==> config.mk <==
export PLATFORM = asap7
export DESIGN_NAME = alu_status_unit
export DESIGN_NICKNAME = d
export VERILOG_FILES = /design/src/rtl/alu_status_unit.sv
export SDC_FILE = /design/constraint.sdc
export NUM_CORES = 1
export LEC_CHECK = 0
export BUFFER_PORTS_ARGS = -buffer_cell BUFx2_ASAP7_75t_R
export CAP_MARGIN = 10
export CORE_ASPECT_RATIO = 0.7
export CORE_MARGIN = 1
export CORE_UTILIZATION = 53
export CORNER = BC
export CTS_CLUSTER_DIAMETER = 50
export DETAILED_ROUTE_END_ITERATION = 6
export GPL_TIMING_DRIVEN = 0
export PLACE_DENSITY = 0.85
export SLEW_MARGIN = 0
export SYNTH_ARGS = -nofsm -noshare
export SYNTH_HDL_FRONTEND = slang
export SYNTH_SLANG_ARGS = --single-unit
==> constraint.sdc <==
# times in ps, capacitances in fF
create_clock -name clock -period 330 [get_ports clock]
set_input_delay 66 -clock clock [delete_from_list [all_inputs] [get_ports clock]]
set_output_delay 66 -clock clock [all_outputs]
set_load 5 [all_outputs]
==> src/rtl/alu_status_unit.sv <==
// Registered result/status stage behind the ALU: N/Z/V flags, sticky overflow, event counter.
// Define ALU_SATURATE_EN to clamp overflowed add/sub results to the signed limit.
module alu_status_unit #(
    parameter int WIDTH = 6,
    parameter int CNT_W = 8
) (
    input  logic             clock,
    input  logic             reset_n,
    input  logic             IN_VALID,
    output logic             IN_READY,
    input  logic [WIDTH-1:0] A,
    input  logic [WIDTH-1:0] RESULT,
    input  logic [2:0]       ADD_SUB,
    input  logic             OVERFLOW_FLAG,
    input  logic             CLEAR,
    output logic             OUT_VALID,
    input  logic             OUT_READY,
    output logic [WIDTH-1:0] OUT_RESULT,
    output logic             FLAG_N,
    output logic             FLAG_Z,
    output logic             FLAG_V,
    output logic             OVF_STICKY,
    output logic [CNT_W-1:0] OVF_COUNT
);

    typedef enum logic {EMPTY = 1'b0, FULL = 1'b1} state_t;

    state_t           state_q, state_d;
    logic [WIDTH-1:0] res_q, res_d;
    logic             n_q, n_d;
    logic             z_q, z_d;
    logic             v_q, v_d;
    logic             sticky_q, sticky_d;
    logic [CNT_W-1:0] cnt_q, cnt_d;

    logic             accept;
    logic             v;
    logic [WIDTH-1:0] res_sel;
    logic [CNT_W-1:0] cnt_base;
    logic             unused_a;

    assign IN_READY = (state_q == EMPTY) || OUT_READY;
    assign accept   = IN_VALID && IN_READY;
    assign v        = OVERFLOW_FLAG && ((ADD_SUB == 3'b000) || (ADD_SUB == 3'b001));
    assign unused_a = ^A;

`ifdef ALU_SATURATE_EN
    // Operand A's sign is the true sign of an overflowed add/sub.
    always_comb begin
        res_sel = RESULT;
        if (v) begin
            res_sel = A[WIDTH-1] ? {1'b1, {(WIDTH-1){1'b0}}}
                                 : {1'b0, {(WIDTH-1){1'b1}}};
        end
    end
`else
    always_comb begin
        res_sel = RESULT;
    end
`endif

    always_comb begin
        state_d = state_q;
        res_d   = res_q;
        n_d     = n_q;
        z_d     = z_q;
        v_d     = v_q;
        unique case (state_q)
            EMPTY: if (accept) state_d = FULL;
            FULL:  if (OUT_READY) state_d = accept ? FULL : EMPTY;
            default: state_d = EMPTY;
        endcase
        if (accept) begin
            res_d = res_sel;
            n_d   = res_sel[WIDTH-1];
            z_d   = (res_sel == '0);
            v_d   = v;
        end
    end

    // CLEAR wipes the old count, but a same-cycle overflow still counts.
    always_comb begin
        cnt_base = CLEAR ? '0 : cnt_q;
        cnt_d    = cnt_base;
        sticky_d = CLEAR ? 1'b0 : sticky_q;
        if (accept && v) begin
            sticky_d = 1'b1;
            if (cnt_base != '1) cnt_d = cnt_base + 1'b1;
        end
    end

    always_ff @(posedge clock or negedge reset_n) begin
        if (!reset_n) begin
            state_q  <= EMPTY;
            res_q    <= '0;
            n_q      <= 1'b0;
            z_q      <= 1'b0;
            v_q      <= 1'b0;
            sticky_q <= 1'b0;
            cnt_q    <= '0;
        end else begin
            state_q  <= state_d;
            res_q    <= res_d;
            n_q      <= n_d;
            z_q      <= z_d;
            v_q      <= v_d;
            sticky_q <= sticky_d;
            cnt_q    <= cnt_d;
        end
    end

    assign OUT_VALID  = (state_q == FULL);
    assign OUT_RESULT = res_q;
    assign FLAG_N     = n_q;
    assign FLAG_Z     = z_q;
    assign FLAG_V     = v_q;
    assign OVF_STICKY = sticky_q;
    assign OVF_COUNT  = cnt_q;

endmodule

# [Word-level counts from Yosys, hierarchy flattened]
# Index checks and enable logic that the tools add are counted.
[totals] regBits=19 latch_bits=0 ram_bits=0 rom_bits=0 out_inout_bits=20 wordCells=27 mem_count=0
[op_classes] addsub=1 mul=0 div=0 order_cmp=0 n_eq_ne=2 n_shift=0 n_mux=8 n_bitwise=1 reduce_logical=8
[op_table] operator="8-bit two-way mux" n=3
[op_table] operator="8-bit by 1-bit adder with 8-bit output (second input constant)" n=1
[op_table] operator="8-bit != test (second input constant)" n=1
[op_table] operator="6-bit zero test" n=1
[op_table] operator="1-bit two-way mux" n=4
[op_table] operator="3-bit by 1-bit == test with 1-bit output (second input constant)" n=1
[op_table] operator="1-bit logical AND" n=3
[op_table] operator="3-bit zero test" n=1
[op_table] operator="1-bit logical OR" n=2
[op_table] operator="1-bit one-hot mux with 2 select lines" n=1
[op_table] operator="2-bit nonzero test" n=1
[op_table] operator="1-bit inverter" n=1

# [Logic depth before layout (Yosys ltp)]
# Gate-level depths: netlist of the first run.
[depth] depth_word=6 depth_mapped=5 depth_no_buf=4

# [Worst setup path after synthesis of the first run]
# No wires, ideal clock.
[synth_timing] path_type="input-to-reg" start="input CLEAR" end="register cnt_q[5], in the netlist OVF_COUNT[5]" setup_time_ps=15.2 t_arrival_ps=206.1 required_ps=314.8 path_slack_ps=108.7 path_stages=5 path_cell_list="BUFx3 OR5x1 OR5x1 OR4x2 XNOR2x1"
[synth_between] elab_chain_len=4 word_cells_on_any_way=5 classes_between="add/sub: 1; eq/ne: 1; mux: 3"
[synth_rtl] item="start, declared" line="15" rtl="input logic CLEAR,"
[synth_rtl] item="8-bit two-way mux (*)" line="83" rtl="cnt_base = CLEAR ? '0 : cnt_q;"
[synth_rtl] item="8-bit by 1-bit adder with 8-bit output or 8-bit != test (tied branches)" line="88" rtl="if (cnt_base != '1) cnt_d = cnt_base + 1'b1;"
[synth_rtl] item="8-bit two-way mux" line="88"
[synth_rtl] item="8-bit two-way mux (*)" line="86" rtl="if (accept && v) begin"
[synth_rtl] item="via cnt_d[5]" line="34" rtl="logic [CNT_W-1:0] cnt_q, cnt_d;"
[synth_rtl] item="end signal, assigned" line="108" rtl="cnt_q <= cnt_d;"
[synth_rtl] item="end, declared" line="34"
# Mark *: on every way through the listed nets, which the timed path passes. The rest lies on a longest branch.
# A chain may end at the register's enable or synchronous reset.

# [Worst setup path in the final report of the first run]
[layout_timing] start="register cnt_q[0], in the netlist OVF_COUNT[0]" end="register cnt_q[5], in the netlist OVF_COUNT[5]"
[layout_between] elab_chain_len=4 word_cells_on_any_way=5 classes_between="add/sub: 1; eq/ne: 1; mux: 3"
[layout_rtl] item="8-bit two-way mux (*)" line="83"
[layout_rtl] item="8-bit by 1-bit adder with 8-bit output or 8-bit != test (tied branches)" line="88"
[layout_rtl] item="8-bit two-way mux (*)" line="88"
[layout_rtl] item="8-bit two-way mux (*)" line="86"
[layout_rtl] item="via cnt_d[5]" line="34"
# Marks and branches as above.

==> run summary, run 1 <==
The flow ran to the end, and the final reports show no timing, DRC or antenna violations. The total number of placement rows is 15. Clock-pin slew was measured on the worst setup and hold paths at 22 ps. At the pin with the least slew margin, the transition time is 57.5 ps. The number of synthesized register bits is 18. Of all nets on the critical path, the largest fanout is 8. STA classifies the critical path startpoint as a flip-flop.

The area inside the core boundary is 24.5 sq um. The x dimension of the die is 8.08 um. The worst path arrival time came out at 228 ps. 41 I/O pins were placed. The overall routing resource usage came out at 0.0657. Summed over all instances, the cell type with the most area after synthesis is DFFASRHQNx1. Of the synthesized area, sequential elements account for 0.498. The maximum clock frequency came out at 4790 MHz.

The initial utilization of the core area, before any placement, comes to 0.560. TritonCTS created 3 clock buffers. The proportion of netlist area held by the largest area contributor came out at 0.498. The cell area that synthesis handed to floorplanning was 13.7 sq um. The first TritonRoute pass finished after 2 iterations.

For this design, the sink count on the clock tree is 18. The total negative slack came out at 0 ps. In this run, post-CTS repair resized a total of 0 instances. The count of warnings emitted by yosys is 1.

The cell at the root of the clock tree is BUFx2. The count of different cell masters after synthesis came out at 22. The final estimated routing congestion in global placement came out at 0.493. From synthesis to final layout, the design area changed by 30.4%.

The number of port buffers came out at 32. The area of the die is 50.5 sq um. The residual DRC count is 0. The final route contains 1039 vias.

The total cell area at the placement stage came out at 17.7 sq um. The die is 6.25 um tall. The number of buffers added to fix hold violations after cts is 0. The max-slew violation count was 0. The tightest min-delay check is of the in -> async type. The residual antenna-violating net count after detailed routing is 0.

The worst setup path is of the reg -> reg kind. After detailed routing, the average wire length per cell comes to 1.42 um. The CTS H-tree depth is 1. After filler insertion, the fill cell instance count of the layout stands at 138.

By area the synthesized netlist is led by DFFASRHQNx1, INVx1, OAI21x1, OR5x1, AND2x2. The insertion delay to the later sink of the worst-skew pair came out at 33 ps. The largest net degree at the start of global routing came out at 19. The final core utilization is 0.730. The worst path needs 209 ps of the cycle, external delays included. Dividing the detail-routed via count by the number of cells gives 5.80. The hold violation count in the final report is 0. The post-route cell area came out at 17.9 sq um. Clock skew on the completed layout was measured at 3.26 ps. After the first detailed-routing iteration, the DRC count stood at 2.

In the final layout, the share of cells above drive strength 1 is 0.383. The relative max-transition margin is 0.820. The CTS tree is built. The worst-case IR drop observed on VDD is 0.00168 V.

In this run the power density over the cells is 7900 nW/um^2. The worst reg-to-reg path cell count came out at 5. 0 antenna diodes ended up in the layout. The number of nets in the layout came out at 172. The per-instance average area after synthesis came out at 0.141 sq um. The buffer count from post-CTS setup fixing came out at 0. In this run the critical register-to-register path is launched from OVF_COUNT[0]. The max-capacitance violation count is 0. The share of the clock period used by the worst path is 0.633. The sum of routed wire length over all layers came out at 254 um.

The worst path required time is 349 ps. The destination of the worst register-to-register timing path is OVF_COUNT[5]. The cell count after synthesis came out at 97.

The final global-route overflow total came out at 0. The first global-routing pass estimated 413 um of wire. The total half-perimeter wirelength after legalization and detailed placement came out at 202 um. Counting along the longest clock path gives a buffer depth of 2. The number of global-route vias before repair came to 979. The worst reg-to-reg setup slack is 121 ps. The category of the worst setup path capture point is a flip-flop.

Setup repair after global routing left no endpoint under its margin. The analysis attributes to cell leakage a power of 8.13 nW. Setup violations remaining at the end of the flow were counted as 0.
## layout make-up
| cell class | instances | area [sq um] | area share |
|---|---|---|---|
| Clock buffer | 3 | 0.219 | 0.0122 |
| Tie cell | 18 | 0.787 | 0.0440 |
| Inverter | 21 | 0.919 | 0.0514 |
| Tap cell | 30 | 0.875 | 0.0489 |
| Buffer | 6 | 0.525 | 0.0294 |
| Sequential cell | 18 | 6.82 | 0.382 |
| Multi-Input combinational cell | 51 | 5.39 | 0.302 |
| Timing Repair Buffer | 32 | 2.33 | 0.131 |
## layer usage
layer | wire, um | track usage | vias up | part of all wire
M7 | 0 | 0 | - | 0
M6 | 0 | 0 | 0 | 0
M3 | 118 | 0.128 | 77 | 0.46
M2 | 83 | 0.130 | 536 | 0.33
M1 | - | - | 401 | -
M4 | 29 | 0.0348 | 25 | 0.11
M5 | 23 | 0.0334 | 0 | 0.091
## kinds of logic after synthesis
group,synth area share
other cells,0.00319
simple gates,0.232
compound gates,0.137
xor+xnor,0.0245
flops,0.498
buf+inv,0.105
## registers in the layout, indices dropped and copies added (netlist names)
| signal | cells |
|---|---|
| FLAG_V | 1 |
| FLAG_Z | 1 |
| OUT_RESULT | 6 |
| OUT_VALID | 1 |
| OVF_COUNT | 8 |
| OVF_STICKY | 1 |
## layout by cell type, fill, tap and decap left out, drive strengths merged, types with 2 or more instances in the layout
master	instances
NOR2	5
OR5	7
OR4	6
AND2	8
OR2	3
XNOR2	2
INV	21
BUF	41
OA21	3
AO21	5
TIEHI	18
DFFASRHQN	18
OAI21	7
## Yosys cell counts
library cell / number
AND2x2: 8
OAI22x1: 1
BUFx6f: 1
OR2x2: 3
XNOR2x1: 1
OAI21x1: 7
TIEHIx1: 1
BUFx2: 4
NAND2x1: 1
OR3x1: 1
NOR2x1: 5
BUFx3: 1
AOI211x1: 1
AO21x1: 5
OR4x2: 1
DFFASRHQNx1: 18
OR5x1: 7
OR4x1: 5
INVx1: 21
NOR3x1: 1
OA21x2: 3
XNOR2x2: 1
## worst max-delay path, stage by stage, from the launching register on
cell and delay (ps):
DFFASRHQNx1 45, BUFx6f 18, OR5x1 41, OR5x1 44, OR4x2 37, XNOR2x1 10
## report_power, final
| group | total, W | internal, W | switching, W | leakage, nW |
|---|---|---|---|---|
| Sequential | 0.0000621 | 0.0000600 | 0.00000205 | 1.93 |
| Clock | 0.0000360 | 0.0000124 | 0.0000236 | 0.130 |
| Combinational | 0.0000432 | 0.0000170 | 0.0000262 | 6.08 |
## per-stage QoR
| stage | cells | hold slack, ps | power, W | setup slack, ps |
|---|---|---|---|---|
| after floorplan | 114 | 36.9 | 0.0000931 | 109 |
| after global placement | 176 | 38.1 | 0.000107 | 103 |
| after detailed placement | 176 | 38.3 | 0.000107 | 102 |
| after CTS | 179 | 38.0 | 0.000143 | 122 |
| after global routing | 179 | 36.8 | 0.000146 | 116 |
| final | 179 | 37.2 | 0.000141 | 121 |
## worst max path at each step
stage | start | end | cells after the start
floorplan | CLEAR | OVF_COUNT[5] | 5
global placement | CLEAR | OVF_COUNT[5] | 5
detailed placement | IN_VALID | OVF_COUNT[2] | 6
CTS | OVF_COUNT[0] | OVF_COUNT[5] | 5
global route | OVF_COUNT[0] | OVF_COUNT[5] | 5
finish | OVF_COUNT[0] | OVF_COUNT[5] | 5
(Power assumes the default switching activity.)
==> run 2, diff against run 1 <==
--- a/config.mk
+++ b/config.mk
@@ -9,12 +9,12 @@
 export CAP_MARGIN = 10
 export CORE_ASPECT_RATIO = 0.7
 export CORE_MARGIN = 1
-export CORE_UTILIZATION = 53
+export CORE_UTILIZATION = 44
 export CORNER = BC
 export CTS_CLUSTER_DIAMETER = 50
 export DETAILED_ROUTE_END_ITERATION = 6
 export GPL_TIMING_DRIVEN = 0
-export PLACE_DENSITY = 0.85
+export PLACE_DENSITY = 0.76
 export SLEW_MARGIN = 0
 export SYNTH_ARGS = -nofsm -noshare
 export SYNTH_HDL_FRONTEND = slang
==> constraint.sdc (replaced) <==
# times in ps, capacitances in fF
create_clock -name clock -period 180 [get_ports clock]
set_input_delay 36 -clock clock [delete_from_list [all_inputs] [get_ports clock]]
set_output_delay 36 -clock clock [all_outputs]
set_load 5 [all_outputs]
==> run summary, run 2 (synthesized netlist as in run 1, its figures left out) <==
The flow ran to the end, but the final reports show violations. The checks that failed: negative setup slack. In the routed design, unresolved DRC markers number 0. The length of the first detailed-routing pass in iterations is 2.

The worst-case clock buffer depth is 2. The most frequent cell on the critical path is OR5x1. The clock skew after layout is 2.67 ps. Dividing the detail-routed wire length by the instance count gives 1.44 um.

The category of the worst setup path capture point is a flip-flop. From bottom edge to top edge, the die measures 6.67 um. The clock-pin slew on the worst setup and hold paths came out at 21 ps. The area occupied by registers came out at 6.82 sq um.

The tree is rooted in a BUFx2. The area growth from synthesis to layout is 35.0%. The post-route non-filler standard cell count is 186.

The setup slack of the critical path after layout is -10.1 ps. The max-slew violation count was 0. 0 antenna diodes ended up in the layout. The power per cell area is 14100 nW/um^2. The ratio of routed vias to standard cells is 5.64. The maximum vdd ir drop is 0.00392 V. The highest cell delay on the worst timing path is 54 ps. The layout has 167 filler cells. The setup check on the worst reg-to-reg path leaves a slack of -10 ps. The core region is 28.7 sq um.

The cell at the slowest stage of the critical path is DFFASRHQNx1. The share of the clock period used by the worst path is 1.06. Of the cells placed in the final design, the portion with a size suffix greater than 1 is 0.409. Setup repair after global routing could not meet its margin everywhere. The x dimension of the die came out at 8.67 um.

Setup violations remaining at the end of the flow were counted as 4. The critical path is of the reg -> reg type. The worst reg-to-reg path cell count is 4. The minimum period implied by the final worst setup slack came out at 190 ps. The CTS buffer count is 3.

In this run the number of H-tree levels came out at 1. At the worst endpoint, the required time is 199 ps. The total via count in the routed design came out at 1049. The top-level port count is 41. The max-capacitance violation count is 0. The number of global-route vias before repair is 1040.

TritonCTS built the clock tree. The transition time at the pin with the least slew margin came out at 58.8 ps. Once detail routing completed, the nets flagged for antenna violations numbered 0. The reg-to-reg startpoint is OVF_COUNT[1]. The largest fanout on the critical path came out at 5. The total negative slack is -24.4 ps. The area of the die came out at 57.8 sq um. The tree built by TritonCTS fans out to 18 sinks. The placed cell count came out at 178. The relative max-transition margin is 0.816. The destination of the worst register-to-register timing path is OVF_COUNT[5].

The top cell types in the final layout, fill and taps aside, are BUFx2, INVx1, DFFASRHQNx1, TIEHIx1, AND2x2. The overall routing resource usage is 0.0612. The number of buffers added to fix hold violations after cts came out at 0. The worst path arrival time came out at 209 ps. The final global-route overflow total is 0.

The largest net degree at the start of global routing is 19. The area of combinational cells with multiple inputs is 5.45 sq um. For this run, the top clock speed supported by timing is 5260 MHz. The total half-perimeter wirelength after legalization and detailed placement came out at 215 um. The number of nets in the layout is 177. The insertion delay to the later sink of the worst-skew pair came out at 33 ps. The first global-routing pass estimated 445 um of wire. The most critical setup path has its endpoint at OVF_COUNT[5]. The critical path goes through OR5x1 > OR5x1 > OR4x2 > XNOR2x1. The register with the most flip-flops in the layout has 8 of them. After detailed routing, the total wire length is 267 um. The first routing iteration left 29 violations.

At the end of routability-driven placement, the weighted congestion stood at 0.464. The total number of placement rows came out at 16. The path class of the lowest-slack min-delay path is in -> async. The worst setup path is launched from a flip-flop. The number of port buffers came out at 32. The effective utilization at floorplan is 0.478. The most critical setup path has its startpoint at OVF_COUNT[1]. Leaving out fill and tap cells, the most frequent cell in the layout is BUFx2.

The leakage power summed over all cells came out at 9.01 nW. The hold violation count in the final report is 0.
[run 2: worst min path at each step]
stage | cells after the start | slack (ps) | endpoint | from
final | 1 | 7 | OVF_COUNT[6] | reset_n
after global routing | 1 | 7 | OVF_COUNT[7] | reset_n
after CTS | 1 | 8 | OVF_COUNT[7] | reset_n
after detailed placement | 1 | 39 | FLAG_Z | FLAG_Z
after global placement | 1 | 38 | FLAG_Z | FLAG_Z
after floorplan | 0 | 19 | FLAG_V | reset_n
[run 2: power by group]
group	internal (W)	switching [W]	total (W)
clock network	0.0000228	0.0000433	0.0000661
logic	0.0000329	0.0000484	0.0000812
registers	0.000110	0.00000372	0.000114
total	0.000166	0.0000954	0.000261
[run 2: worst max-delay path: cells and delay by family, from the launching register on]
family	cells	cell delay (ps)
xor+xnor	1	10
simple gates	3	112
flops	1	54
[run 2: area by class of cell]
| class | count | area share |
|---|---|---|
| Tap cell | 32 | 0.0504 |
| Tie cell | 18 | 0.0426 |
| Clock buffer | 3 | 0.0118 |
| Timing Repair Buffer | 37 | 0.150 |
| Sequential cell | 18 | 0.369 |
| Inverter | 21 | 0.0496 |
| Multi-Input combinational cell | 51 | 0.295 |
| Buffer | 6 | 0.0323 |
[run 2: repair_timing]
action | CTS | global route
gates resized for setup | 2 | 1
cloned | 0 | 0
endpoints found under the setup margin | 6 | 4
setup buffers | 4 | 1
pin swaps | 6 | 4
hold endpoints to repair | 0 | 0
[run 2: layer usage]
metal	track usage	wire (um)	up-vias	share of wire
M7	0	0	-	0
M6	0	0	0	0
M5	0.0379	26	0	0.097
M4	0.0203	18	31	0.067
M3	0.130	130	55	0.49
M2	0.114	91	552	0.34
M1	-	-	411	-
[run 2: per-stage QoR]
| step | hold slack (ps) | setup WS, ps | cell area, sq um | utilization | power (W) |
|---|---|---|---|---|---|
| 5_1_grt | 7.46 | -12.3 | 18.5 | 0.645 | 0.000270 |
| 4_1_cts | 7.73 | -20.3 | 18.4 | 0.640 | 0.000263 |
| 3_3_place_gp | 37.9 | -15.7 | 17.7 | 0.618 | 0.000196 |
| 6_report | 6.97 | -10.1 | 18.5 | 0.645 | 0.000261 |
| 3_5_place_dp | 38.5 | -16.9 | 17.7 | 0.618 | 0.000197 |
| 2_1_floorplan | 19.1 | -10.3 | 14.5 | - | 0.000171 |
==> run 3, diff against run 2 <==
==> constraint.sdc (replaced) <==
# times in ps, capacitances in fF
create_clock -name clock -period 180 [get_ports clock]
set_input_delay 9 -clock clock [delete_from_list [all_inputs] [get_ports clock]]
set_output_delay 9 -clock clock [all_outputs]
set_load 5 [all_outputs]
==> run summary, run 3 (synthesized netlist as in run 1, its figures left out) <==
The total via count in the routed design came out at 1133. CTS placed an instance of BUFx2 at the clock tree root. Setup repair after global routing could not meet its margin everywhere. The area of the die is 57.8 sq um. The number of global-route vias before repair came out at 1133. Hold timing on the final database bottoms out at a slack of 1.55 ps. The startpoint identified for the worst hold timing path is RESULT[0].

The share of total power in sequential cells came out at 0.422. Broken down by cell family, the worst path's largest delay share belongs to simple AND/OR/NAND/NOR gates. The total number of placement rows came out at 16.

The transition time at the pin with the least slew margin is 58.6 ps. The worst setup slack before clock tree synthesis came out at -16.9 ps. The placed cell count is 178. The highest cell delay on the worst timing path came out at 54 ps. The share of the clock period used by the worst path came out at 1.06. The worst reg-to-reg setup slack is -10 ps. The residual antenna-violating net count after detailed routing is 0. The residual DRC count came out at 0. The destination of the worst register-to-register timing path is OVF_COUNT[5]. The critical path contains buffers and inverters numbering 0 combined. The max-slew violation count came out at 0. The startpoint identified for the worst register-to-register timing path is OVF_COUNT[1]. The switching power share of the total came out at 0.363. The net switching power came out at 0.0000979 W. The number of port buffers came out at 32.

The setup slack of the critical path after layout is -10.1 ps. The hold violation count in the final report came out at 0. The leading cell type in the layout, fill and taps excluded is BUFx2. The tightest min-delay check is of the in -> reg type. The number of clock sinks came out at 18.

The worst hold path cell count is 4. The logic gate share of total power is 0.332. The total half-perimeter wirelength after legalization and detailed placement came out at 215 um. The worst-case clock buffer depth is 2. The register with the most flip-flops in the layout has 8 of them. The congestion estimate from routability-driven global placement came to 0.464. The fraction of layout instances using a drive strength above 1 came out at 0.465.

The largest individual stage delay along the critical path comes from the cell DFFASRHQNx1. The effective utilization at floorplan is 0.478. Static timing analysis puts the maximum clock frequency at 5260 MHz. The worst setup path is captured at a flip-flop. After detailed routing, the number of vias per cell comes to 5.61.

Of the total power, the clock network draws 0.246. The kind of critical path is reg -> reg. The largest net degree at the start of global routing is 19. The clock skew after layout came out at 2.80 ps. The CTS H-tree depth came out at 1.

The overall routing resource usage came out at 0.0645. STA classifies the critical path startpoint as a flip-flop. The finished layout holds 202 standard cells, fillers aside. The cell that appears most often on the critical path is OR5x1. The area inside the core boundary came out at 28.7 sq um. The path with the worst hold slack has its endpoint at FLAG_Z.

STA puts the critical path data required time at 199 ps. The top cell types in the final layout, fill and taps aside, are BUFx2, INVx1, DFFASRHQNx1, TIEHIx1, AND2x2. The number of antenna diodes in the final layout is 0. The CTS buffer count came out at 3.

Dividing the detail-routed wire length by the instance count gives 1.42 um. The first global-routing pass estimated 472 um of wire. The run finished, with violations left. The minimum period implied by the final worst setup slack is 190 ps. The top-level port count is 41. The number of nets in the layout is 193. The insertion delay to the later sink of the worst-skew pair came out at 33 ps. The worst reg-to-reg path cell count is 4. The leakage power summed over all cells is 9.70 nW. The area added between synthesis and finish is 43.5%. The internal portion of the total power is 0.000171 W. The max-capacitance violation count is 0. The vertical die dimension came out at 6.67 um.

The number of setup violations in the final report came out at 4. TritonCTS built the clock tree. The final global-route overflow total is 0. Of all nets on the critical path, the largest fanout is 5. The sum of routed wire length over all layers came out at 286 um. Walking the worst path, the cells encountered are OR5x1 > OR5x1 > OR4x2 > XNOR2x1. The maximum vdd ir drop came out at 0.00397 V. The clock-pin slew on the worst setup and hold paths is 21 ps. Dividing total power by cell area gives a power density of 13700 nW/um^2.

From left edge to right edge, the die measures 8.67 um. In this run the tightest slew margin relative to its limit is 0.817. The pre-antenna-repair detailed-routing pass consisted of 2 iterations.

The worst path arrival time came out at 209 ps. The checks that failed: negative setup slack. The number of violations reported at the end of detailed-routing iteration 0 came out at 38.
[run 3: changes by cell type in the layout (fill, tap and decap cells not counted)]
cell,change
BUFx2,+16
[run 3: area by class of cell]
cell class,instances,area (sq um)
timing repair buffer,53,3.94
tie,18,0.787
clock buffer,3,0.219
sequential,18,6.82
fill,155,9.03
inverter,21,0.919
buffer,6,0.598
tap,32,0.933
multi-input combinational,51,5.45
[run 3: power groups by stage]
| stage | Clock, W | Combinational (W) | Sequential, W |
|---|---|---|---|
| after floorplan | 0 | 0.0000542 | 0.000117 |
| after global placement | 0 | 0.0000791 | 0.000117 |
| after detailed placement | 0 | 0.0000794 | 0.000117 |
| after CTS | 0.0000676 | 0.0000893 | 0.000114 |
| after global routing | 0.0000715 | 0.0000930 | 0.000114 |
| final | 0.0000663 | 0.0000893 | 0.000114 |
[run 3: worst max path at each step]
| stage | start | end | cells after the start |
|---|---|---|---|
| 2_1_floorplan | OVF_COUNT[0] | OVF_COUNT[5] | 5 |
| 3_3_place_gp | OVF_COUNT[0] | OVF_COUNT[5] | 5 |
| 3_5_place_dp | OVF_COUNT[0] | OVF_COUNT[5] | 5 |
| 4_1_cts | OVF_COUNT[0] | OVF_COUNT[5] | 5 |
| 5_1_grt | OVF_COUNT[1] | OVF_COUNT[5] | 4 |
| 6_report | OVF_COUNT[1] | OVF_COUNT[5] | 4 |
[run 3: worst min-delay path, cell delays in order]
cell and delay, ps:
BUFx2 10, BUFx2 12, OR4x1 11, OAI21x1 6
[run 3: through the flow]
| stage | TNS, ps | utilization | instance area (sq um) | power (W) |
|---|---|---|---|---|
| after floorplan | -25.6 | - | 14.5 | 0.000171 |
| after global routing | -32.9 | 0.685 | 19.7 | 0.000279 |
| after detailed placement | -61.3 | 0.618 | 17.7 | 0.000197 |
| after CTS | -64.7 | 0.680 | 19.5 | 0.000271 |
| final | -24.4 | 0.685 | 19.7 | 0.000269 |
| after global placement | -53.9 | 0.618 | 17.7 | 0.000196 |
[run 3: timing repair]
item                                    CTS  global route
resized for setup                         2             1
hold endpoints to repair                 27             0
hold buffers                             16             0
setup buffers                             4             1
pin swaps                                 6             4
endpoints found under the setup margin    6             4
[run 3: metal layers]
metal | vias to the layer above | track usage | wire (um)
M7 | - | 0 | 0
M1 | 443 | - | -
M4 | 33 | 0.0203 | 23
M6 | 0 | 0 | 0
M5 | 2 | 0.0410 | 31
M3 | 72 | 0.144 | 143
M2 | 583 | 0.113 | 87
